### src/rtl/mode_counter.sv
// Parametrised synchronous counter with up, down, ping-pong and one-shot modes.
// Provides count enable, parallel load, synchronous clear, terminal-count and done status.
module mode_counter #(
   parameter int unsigned WIDTH   = 8,
   parameter int unsigned MAX_VAL = 255
) (
   input  logic             clk,
   input  logic             reset,
   input  logic             en,
   input  logic             clear,
   input  logic             load,
   input  logic [WIDTH-1:0] load_val,
   input  logic [1:0]       mode,
   output logic [WIDTH-1:0] cout,
   output logic             dir,
   output logic             tc,
   output logic             done
);

   localparam logic [WIDTH:0]   MaxExt = (WIDTH+1)'(MAX_VAL);
   localparam logic [WIDTH-1:0] MaxW   = WIDTH'(MAX_VAL);
   localparam logic [WIDTH:0]   One    = {{WIDTH{1'b0}}, 1'b1};

   typedef enum logic {StUp, StDown} state_e;

   state_e           state_q, state_d;
   logic [WIDTH-1:0] cnt_q, cnt_d;
   logic             tc_q, tc_d;
   logic             done_q, done_d;

   // One spare bit keeps the increment from wrapping before the MAX_VAL compare.
   logic [WIDTH:0]   cnt_ext, inc_ext, dec_ext;
   logic [WIDTH-1:0] load_clamped;

   assign cnt_ext      = {1'b0, cnt_q};
   assign inc_ext      = cnt_ext + One;
   assign dec_ext      = cnt_ext - One;
   assign load_clamped = ({1'b0, load_val} > MaxExt) ? MaxW : load_val;

   always_ff @(posedge clk) begin
      if (!reset) begin
         state_q <= StUp;
         cnt_q   <= '0;
         tc_q    <= 1'b0;
         done_q  <= 1'b0;
      end else begin
         state_q <= state_d;
         cnt_q   <= cnt_d;
         tc_q    <= tc_d;
         done_q  <= done_d;
      end
   end

   always_comb begin
      state_d = state_q;
      cnt_d   = cnt_q;
      tc_d    = 1'b0;
      done_d  = done_q;
      if (clear) begin
         cnt_d   = '0;
         done_d  = 1'b0;
         state_d = (mode == 2'b01) ? StDown : StUp;
      end else if (load) begin
         cnt_d  = load_clamped;
         done_d = 1'b0;
         unique case (mode)
            2'b00, 2'b11: state_d = StUp;
            2'b01:        state_d = StDown;
            default:      state_d = state_q;
         endcase
      end else if (en) begin
         unique case (mode)
            2'b00: begin
               state_d = StUp;
               done_d  = 1'b0;
               if (cnt_ext == MaxExt) begin
                  cnt_d = '0;
                  tc_d  = 1'b1;
               end else begin
                  cnt_d = inc_ext[WIDTH-1:0];
               end
            end
            2'b01: begin
               state_d = StDown;
               done_d  = 1'b0;
               if (cnt_q == '0) begin
                  cnt_d = MaxW;
                  tc_d  = 1'b1;
               end else begin
                  cnt_d = dec_ext[WIDTH-1:0];
               end
            end
            2'b10: begin
               done_d = 1'b0;
               if (state_q == StUp) begin
                  if (cnt_ext == MaxExt) begin
                     cnt_d   = dec_ext[WIDTH-1:0];
                     state_d = StDown;
                     tc_d    = 1'b1;
                  end else begin
                     cnt_d = inc_ext[WIDTH-1:0];
                  end
               end else begin
                  if (cnt_q == '0) begin
                     cnt_d   = One[WIDTH-1:0];
                     state_d = StUp;
                     tc_d    = 1'b1;
                  end else begin
                     cnt_d = dec_ext[WIDTH-1:0];
                  end
               end
            end
            default: begin
               state_d = StUp;
               // Only the step that lands on MAX_VAL completes the shot.
               if (cnt_ext < MaxExt) begin
                  cnt_d = inc_ext[WIDTH-1:0];
                  if (inc_ext == MaxExt) begin
                     done_d = 1'b1;
                     tc_d   = 1'b1;
                  end
               end
            end
         endcase
      end
   end

   always_comb begin
      cout = cnt_q;
      dir  = (state_q == StDown);
      tc   = tc_q;
      done = done_q;
   end

endmodule

### config.mk
export PLATFORM = ihp-sg13g2
export DESIGN_NAME = mode_counter
export DESIGN_NICKNAME = d
export VERILOG_FILES = /design/src/rtl/mode_counter.sv
export SDC_FILE = /design/constraint.sdc
export NUM_CORES = 1
export LEC_CHECK = 0
export BUFFER_PORTS_ARGS = -buffer_cell sg13g2_buf_2
export CAP_MARGIN = 25
export CORE_MARGIN = 25
export CORE_UTILIZATION = 51
export DETAILED_ROUTE_END_ITERATION = 8
export PLACE_DENSITY_LB_ADDON = 0.3
export SLEW_MARGIN = 20
export SYNTH_ARGS = -nofsm -noshare
export SYNTH_HDL_FRONTEND = slang
export SYNTH_SLANG_ARGS = --single-unit
export TNS_END_PERCENT = 10
### constraint.sdc
create_clock -name clk -period 1.2 [get_ports clk]
set_clock_uncertainty 0.05 [all_clocks]
set_input_delay 0.18 -clock clk [delete_from_list [all_inputs] [get_ports clk]]
set_output_delay 0.18 -clock clk [all_outputs]
set_load 0.005 [all_outputs]
# After elaboration in Yosys (flattened, before gate mapping)
# Cells that the tools add are included.
# word_totals
mem_bits_ro	0
wordCells	56
output_inout_bits	11
reg_bits	11
ram_bits	0
latch_bits	0
inputBits	15
n_memories	0
# op_classes
div_mod_pow	0
addsub	2
order_cmp	1
eq_ne	6
n_reduce_logical	15
mul	0
bitwise	2
muxes	26
n_shift	0
# ops
cell	n
8-bit two-way mux	8
8-bit one-hot mux with 3 select lines	1
1-bit two-way mux	14
8-bit by 1-bit adder with 9-bit output (second input constant)	1
9-bit by 8-bit == test with 1-bit output (second input constant)	1
8-bit == test (second input constant)	1
8-bit logical NOT	1
8-bit less-than comparator (second input constant)	1
8-bit by 1-bit subtractor with 8-bit output (second input constant)	1
2-bit nonzero test	3
3-bit OR reduction	2
5-bit nonzero test	1
2-bit == test (second input constant)	2
4-bit by 2-bit inequality test with 1-bit output (second input constant)	1
1-bit one-hot mux with 2 select lines	2
2-bit AND reduction	2
2-bit OR reduction	2
4-bit OR reduction	1
1-bit one-hot mux with 3 select lines	1
3-bit AND reduction	1
3-bit nonzero test	1
2-bit by 1-bit == test with 1-bit output (second input constant)	1
2-bit logical NOT	1
1-bit inverter	2

# Depth between registers and ports, before layout
# Gate-level depths: netlist of the first run.
# depth
word_depth	7
mapped_depth	7
ltp_nobuf	5

# Worst setup path before layout of the first run
# No wires, ideal clock.
# synth_timing
path_kind	register to register
start	reg cnt_q[2] (netlist: cout[2])
end	reg cnt_q[3] (netlist: cout[3])
path_buffers	1
t_required_ps	1023
arrival_time_ps	1063
stages_incl_launch_ff	7
setup_ps	127
setup_slack_ps	-41
period_less_slack_ps	1241
path_cell_list	dfrbpq_1 -> nand4_1 -> o21ai_1 -> and3_1 -> buf_8 -> a22oi_1 -> o21ai_1
# synth_between
elab_chain_len	6
word_cells_on_any_way	16
classes_between	add/sub: 2; order compare: 1; eq/ne: 1; mux: 9; reduce/logical: 3
# synth_lines
item	line_no	rtl
from (decl)	27	logic [WIDTH-1:0] cnt_q, cnt_d;
from (signal assigned)	48	cnt_q <= cnt_d;
8-bit by 1-bit adder with 9-bit output, or another cell as far along	36	assign inc_ext = cnt_ext + One;
8-bit two-way mux (on tied branches)	96, 104	
8-bit two-way mux	95	if (state_q == StUp) begin
8-bit one-hot mux with 3 select lines	72	unique case (mode)
8-bit two-way mux	71	end else if (en) begin
8-bit two-way mux	63	end else if (load) begin
# Several ways; a longest one is shown, not always the timed one. The select of a mux whose other input is x is not followed.
# A chain may end at the register's enable or synchronous reset.

# Worst setup path after layout of the first run
# layout_timing
start	reg cnt_q[1] (netlist: cout[1])
end	reg cnt_q[7] (netlist: cout[7])
# The elaborated chain is that of the path after synthesis.

==> results of run 1 <==
-- final cells by class --
cell class              count  area (µm²)  share of cell area
inverters                  10        54.4              0.0202
multi-input cells         127        1320               0.491
repair buffers             77         653               0.242
tie cells                  11        79.8              0.0296
flip-flops and latches     11         553               0.205
clock buffers               3        27.2              0.0101
clock inverters             1        5.44             0.00202
-- repair_timing --
item	in CTS	in global routing
setup buffers	2	5
resized for setup	8	8
pin swaps	5	12
setup endpoints to repair	4	10
cloned	0	0
-- cell usage after synthesis --
cell type | instances | share of area
mux4_1 | 1 | 0.019
inv_1 | 10 | 0.027
mux2_1 | 1 | 0.0089
buf_1 | 2 | 0.0071
nand2b_1 | 8 | 0.035
o21ai_1 | 22 | 0.098
or2_1 | 3 | 0.013
a21oi_1 | 10 | 0.044
nand2_1 | 15 | 0.053
a221oi_1 | 7 | 0.050
buf_8 | 6 | 0.069
a21oi_2 | 1 | 0.0071
or3_2 | 1 | 0.0071
or4_2 | 1 | 0.0080
and2_1 | 6 | 0.027
nor2b_1 | 3 | 0.013
nor4_1 | 3 | 0.016
xnor2_1 | 2 | 0.014
buf_2 | 1 | 0.0044
or2_2 | 2 | 0.011
a21o_1 | 2 | 0.012
nand3b_1 | 2 | 0.012
and3_1 | 5 | 0.031
a22oi_1 | 7 | 0.037
dfrbpq_1 | 11 | 0.26
nor2_1 | 7 | 0.025
tiehi | 1 | 0.0035
nor3_1 | 8 | 0.035
nand4_1 | 5 | 0.027
nand3_1 | 5 | 0.022
-- worst max-delay path: cells and delay by family, from the launching register on --
| family | cells | cell delay, ns |
|---|---|---|
| buf+inv | 2 | 0.20 |
| simple gates | 1 | 0.05 |
| flops | 1 | 0.21 |
| compound gates | 4 | 0.60 |
-- state kept, by name, summed over array words and instances (netlist names) --
name  flops
cout      8
dir       1
done      1
tc        1
-- worst max path at each step --
stage,from,to,cells after the start
finish,cout[1]$_SDFFE_PP0P_,cout[7]$_SDFFE_PP0P_,7
global route,cout[1]$_SDFFE_PP0P_,cout[7]$_SDFFE_PP0P_,7
CTS,cout[1]$_SDFFE_PP0P_,cout[7]$_SDFFE_PP0P_,7
detailed placement,mode[0],cout[5]$_SDFFE_PP0P_,6
global placement,cout[1]$_SDFFE_PP0P_,cout[5]$_SDFFE_PP0P_,6
floorplan,cout[7]$_SDFFE_PP0P_,cout[6]$_SDFFE_PP0P_,6
-- metrics by stage --
stage	setup slack (ns)	instances	TNS [ns]	util	total power (µW)
2_1_floorplan	0.00308	168	0	-	679
3_3_place_gp	0.000483	229	0	0.667	751
3_5_place_dp	-0.0709	229	-0.244	0.667	759
4_1_cts	-0.0297	235	-0.0421	0.693	905
5_1_grt	-0.123	240	-0.643	0.709	956
6_report	-0.0454	240	-0.0694	0.709	908
-- cells in the final DEF (no fill, tap or decap), drive strengths merged --
cell type	n
tiehi	11
a22oi	7
nor3	8
and2	6
inv	11
or3	1
mux4	1
nor2b	3
a221oi	7
buf	80
nand3	5
nor2	7
or4	1
or2	5
nand2b	8
a21oi	11
and3	5
xnor2	2
nand4	5
dfrbpq	11
nand3b	2
nand2	15
o21ai	22
nor4	3
mux2	1
a21o	2
-- power by group through the flow --
stage / Clock [µW] / Combinational, µW / Sequential, µW
detailed placement: 0 / 231 / 528
floorplan: 0 / 146 / 533
global placement: 0 / 223 / 528
CTS: 145 / 241 / 518
finish: 137 / 250 / 521
global route: 161 / 276 / 520
-- metal layers --
metal   global-route usage  wire (µm)  vias up
Metal1                   -          -      738
Metal5                   0          0        -
Metal4            0.000378        359        0
Metal2               0.165       2930      680
Metal3              0.0816       2160       73
-- cell families (layout without fill, tap and decap cells) --
logic type / after synthesis / after routing / share of synthesized area
XOR/XNOR: 2 / 2 / 0.0142
flip-flops: 11 / 11 / 0.263
other: 1 / 11 / 0.00355
buffers and inverters: 19 / 91 / 0.107
AND/OR/NAND/NOR: 74 / 74 / 0.336
multiplexers: 2 / 2 / 0.0275
AO/OA/AOI/OAI: 49 / 49 / 0.248
==> metrics.txt, run 1 <==
Initial DRC Count 128; VDD IR max 4.88 mV; I/O pin cnt 26; GPL Wtd Cong 0.500; Power Density 337 mW/mm²; Tapcells 0; Max Cap Viol 0; Register-to-Register Path Depth 7; number of antenna repair diodes 0; vias in the first global route 1373; fin crit period 1.25 ns; core area 0.00380 mm²; antenna violations before repair 0; CTS max path bufs 2; cell chain of the critical path nand4_1 -> buf_4 -> o21ai_1 -> buf_2 -> a221oi_1 -> a22oi_1 -> o21ai_1; Leak 0.0860 µW; die width 113 µm; DPL Wire Length 4.30 mm; CP required 1.18 ns; max incr delay on CP 0.25 ns; share of layout cells above drive strength 1 0.258; Pre-antenna DRT Iters 4; internal power 682 µW; row count 16; clock slew at the register clock pins of the worst setup and hold paths 0.07 ns; total track usage 0.0591; Routed Wire Length around 5.5 mm; Finished Cell Area 0.00270 mm²; CTS Sinks 11; most frequent CP cell o21ai_1; Root Driver buf_2; synth warn 1; Critical Path Fanout Max 5; nets@finish 256; sequential power share 0.574; pins over their fanout limit 0; PortBufs 25; final setup margin -0.0454 ns; vias 1491; Reg-to-Reg Start cout[1]$_SDFFE_PP0P_; Die H roughly 110 µm; Synth Register Bits 11; first-pass GRT wire length 8.58 mm; Avg Vias per Cell 6.21; Avg Inst Size Synth 13.0 µm²; hold endpoint dir$_SDFFE_PN0P_; Hold Path Class in -> reg; Fillers 186; H-tree depth 1; nature of the critical path endpoint flop; outcome complete, but fails checks; Slowest cell on crit path a221oi_1; Mapped Cells 158; Worst-Margin Slew 0.267 ns; Initial Utilization 0.538; post-route ant nets 0; failing checks setup timing; WL/cell 22.7 µm; Cell Area, Placed 0.00254 mm²; switching pwr between 200 and 250 µW; tightest hold margin approximately 0.17 ns; Overflow after GRT 0; pin count of the biggest net entering global routing 9; Skew-Pair Late Insertion Delay 0.17 ns; worst setup path class reg -> reg; WP data arrival 1.23 ns; Fin. Hold Viols 0; Final Max Slew Viols 0; Die Area 0.0128 mm²; final setup fails 4; DRC violations left 0; CTS tree done; switch share 0.249; Synth Cell Area 0.00205 mm²; Logic pwr share 0.275; Fmax 803 MHz; Tcrit/Tclk final 1.04; CP startpoint kind flop; Netlist cell types 30; cts hold-fix bufs 0; r2r setup slk -0.05 ns; Max-slew headroom 0.894; RSZ-0062 raised after global routing yes; Hold Path Depth 4; post-synthesis sequential area ratio 0.263; launch point of the worst hold path clear; R2R Path End cout[7]$_SDFFE_PP0P_; area grow syn2layout 31.7%; Clk pwr share 0.151; CTS buffer count 3
(Power assumes the default switching activity.)
==> run 2, diff against run 1 <==
Settings changed: ABC_AREA set to 1, CORE_AREA set to 25 25 88 91, CORE_MARGIN 25 to unset, CORE_UTILIZATION 51 to unset, DIE_AREA set to 0 0 113 116.
==> run 2 against run 1 <==
  * Largest cell class unchanged
  * Synthesized area shrank 14%
  * Final cell count shrank 5.0%
  * Die area grew 2.0%
  * Hold slack lost 0.069 ns
  * Design area shrank 12%
  * Non-clock buffer count shrank 19
  * The run still ends with setup timing unresolved
==> metrics.txt, run 2 <==
WL/cell 19.6 µm (was 22.7 µm); pins over their fanout limit 0 (unchanged); Max Cap Viol 0 (unchanged); CTS tree done (unchanged); GPL Wtd Cong 0.484 (was 0.500); VDD IR max 3.15 mV (was 4.88 mV); Synth Register Bits 11 (unchanged); vias in the first global route 1192 (was 1373); Synth Cell Area 0.00177 mm² (was 0.00205 mm²); first-pass GRT wire length 7.25 mm (was 8.58 mm); commonest non-fill, non-tap cell in the layout buf_2 (was buf_1); post-route ant nets 0 (unchanged); Netlist cell types 21 (was 30); DPL Wire Length 3.73 mm (was 4.30 mm); DRC violations left 0 (unchanged); RSZ-0062 raised after global routing yes (unchanged); Max-slew headroom 0.933 (was 0.894); I/O pin cnt 26 (unchanged); CTS Sinks 11 (unchanged); H-tree depth 1 (unchanged); Tcrit/Tclk final 1.03 (was 1.04); total track usage 0.0485 (was 0.0591); Skew-Pair Late Insertion Delay 0.18 ns (was 0.17 ns); Tapcells 0 (unchanged); most frequent cells in the layout 30 x buf_2, 29 x nand2_1, 29 x buf_1 (was 39 x buf_1, 38 x buf_2, 22 x o21ai_1); antenna violations before repair 0 (unchanged); pin count of the biggest net entering global routing 8 (was 9); Fin. Hold Viols 0 (unchanged); Worst-Margin Slew 0.168 ns (was 0.267 ns); nature of the critical path endpoint flop (unchanged); Fmax 809 MHz (was 803 MHz); vias 1219 (was 1491); largest cells by area after synthesis dfrbpq_1 31%, nand2_1 12%, a21oi_1 11%, o21ai_1 8.7%, nor2_1 7.8% (was dfrbpq_1 26%, o21ai_1 9.8%, buf_8 6.9%, nand2_1 5.3%, a221oi_1 5.0%); Hold Path Class in -> reg (unchanged); area grow syn2layout 33.7% (was 31.7%); WP data arrival 1.27 ns (was 1.23 ns); synth warn 1 (unchanged); Reg-to-Reg Start cout[1]$_SDFFE_PP0P_ (unchanged); cts hold-fix bufs 0 (unchanged); top cell type's share of synthesized area 0.305 (was 0.263); Pre-antenna DRT Iters 4 (unchanged); failing checks setup timing (unchanged); nets@finish 244 (was 256); worst setup path class reg -> reg (unchanged); number of antenna repair diodes 0 (unchanged); Initial DRC Count 114 (was 128); Avg Inst Size Synth 11.2 µm² (was 13.0 µm²); CTS max path bufs 2 (unchanged); final setup fails 6 (was 4); Finished Cell Area 0.00236 mm² (was 0.00270 mm²); Routed Wire Length 4.47 mm (was 5.45 mm); die width 113 µm (about the same); Fillers 253 (was 186); Initial Utilization 0.440 (was 0.538); Worst Setup SP cout[1]$_SDFFE_PP0P_ (unchanged); CTS buffer count 3 (unchanged); share of layout cells above drive strength 1 0.211 (was 0.258); Final Max Slew Viols 0 (unchanged); most frequent cell after synthesis nand2_1 (was o21ai_1); Die H 116 µm (was 113 µm); fin crit period 1.24 ns (was 1.25 ns); Mapped Cells 158 (unchanged); CP startpoint kind flop (unchanged); Die Area 0.0131 mm² (was 0.0128 mm²); Leak 0.110 µW (was 0.0860 µW); launch point of the worst hold path reset (was clear); PortBufs 25 (unchanged); Reg area 548 µm² (was 553 µm²); area of the multi-input gates 0.00110 mm² (was 0.00132 mm²); setup TNS -0.102 ns (was -0.0694 ns); Avg Vias per Cell 5.35 (was 6.21); Overflow after GRT 0 (unchanged); core area 0.00401 mm² (was 0.00380 mm²); Post-synth top flop dfrbpq_1 (unchanged); Root Driver buf_2 (unchanged); CP required 1.23 ns (was 1.18 ns); Commonest cells post-synth 30 x nand2_1, 22 x inv_1, 21 x a21oi_1 (was 22 x o21ai_1, 15 x nand2_1, 11 x dfrbpq_1); clock slew at the register clock pins of the worst setup and hold paths 0.08 ns (was 0.07 ns); post-synthesis sequential area ratio 0.305 (was 0.263); outcome complete, but fails checks (unchanged); Power Density 380 mW/mm² (was 337 mW/mm²); number of flip-flops in the largest register 8 (unchanged); final setup margin -0.0357 ns (was -0.0454 ns); Critical Path Fanout Max 3 (was 5); Cell Area, Placed 0.00231 mm² (was 0.00254 mm²); area leader, netlist dfrbpq_1 (unchanged); row count 17 (was 16)
run 2: cell types whose count changed after synthesis, moves of 5 or more:
cell / before / now
a21oi_1: 10 / 21
a221oi_1: 7 / 0
a22oi_1: 7 / 0
and2_1: 6 / 1
and3_1: 5 / 0
buf_8: 6 / 0
inv_1: 10 / 22
nand2_1: 15 / 30
nor2_1: 7 / 19
o21ai_1: 22 / 17
run 2: path summary, 6_finish.rpt:
| path | slack, ns | end | depth (start not counted) |
|---|---|---|---|
| worst max-delay path | -0.04 | cout[1]$_SDFFE_PP0P_ | 11 |
| worst min-delay path | 0.10 | dir$_SDFFE_PN0P_ | 3 |
| worst max register to register | -0.04 | cout[1]$_SDFFE_PP0P_ | 11 |
| worst min register to register | 0.25 | done$_SDFFE_PP0P_ | 2 |
run 2: per-layer routing:
layer   vias to the layer above  global-route usage  wire length (µm)
Metal4                        0                   0               131
Metal3                       35              0.0655              1730
Metal2                      537               0.136              2610
Metal1                      647                   -                 -
Metal5                        -                   0                 0
run 2: area by class of cell:
class	count	area share
Multi-Input combinational cell	122	0.464
Clock inverter	1	0.00231
Sequential cell	11	0.232
Clock buffer	3	0.0115
Inverter	22	0.0507
Tie cell	11	0.0338
Timing Repair Buffer	58	0.205
run 2: stage by stage:
| step | total power, µW | cells | hold slack (ns) | util | setup slack (ns) |
|---|---|---|---|---|---|
| floorplan | 664 | 168 | 0.219 | - | -0.0128 |
| global placement | 749 | 222 | 0.225 | 0.576 | -0.0162 |
| detailed placement | 754 | 222 | 0.230 | 0.576 | -0.0286 |
| CTS | 900 | 228 | 0.0970 | 0.588 | -0.0188 |
| global route | 947 | 228 | 0.0880 | 0.589 | -0.176 |
| finish | 897 | 228 | 0.102 | 0.589 | -0.0357 |
run 2: worst max-delay path, cell delays in order, from the launching register on:
cell and delay [ns]:
dfrbpq_2 0.22, nor2_2 0.06, nand3_1 0.11, nor3_2 0.15, nand3_1 0.15, buf_2 0.11, nand3_1 0.06, nand2_1 0.05
nand2_1 0.04, nand2_1 0.05, nand2_1 0.04, a21oi_1 0.05
run 2: repair_timing:
action	4_1_cts	5_1_grt
pin swaps	9	2
endpoints found under the hold margin	0	0
endpoints found under the setup margin	9	11
setup buffers	2	0
resized for setup	0	1
run 2: cell families after synthesis:
kind of cell,after synthesis,share of synthesized area
AOI/OAI and AO/OA,39,0.203
DFF,11,0.305
buffers and inverters,24,0.0771
xor gates and xnor gates,6,0.0493
and+or+nand+nor,77,0.361
other,1,0.00411
run 2: power by group:
group	switching [µW]	total, µW	internal (µW)
clock	93.3	146	53.0
sequential	9.73	524	514
combinational	131	227	96.3
total	234	897	663
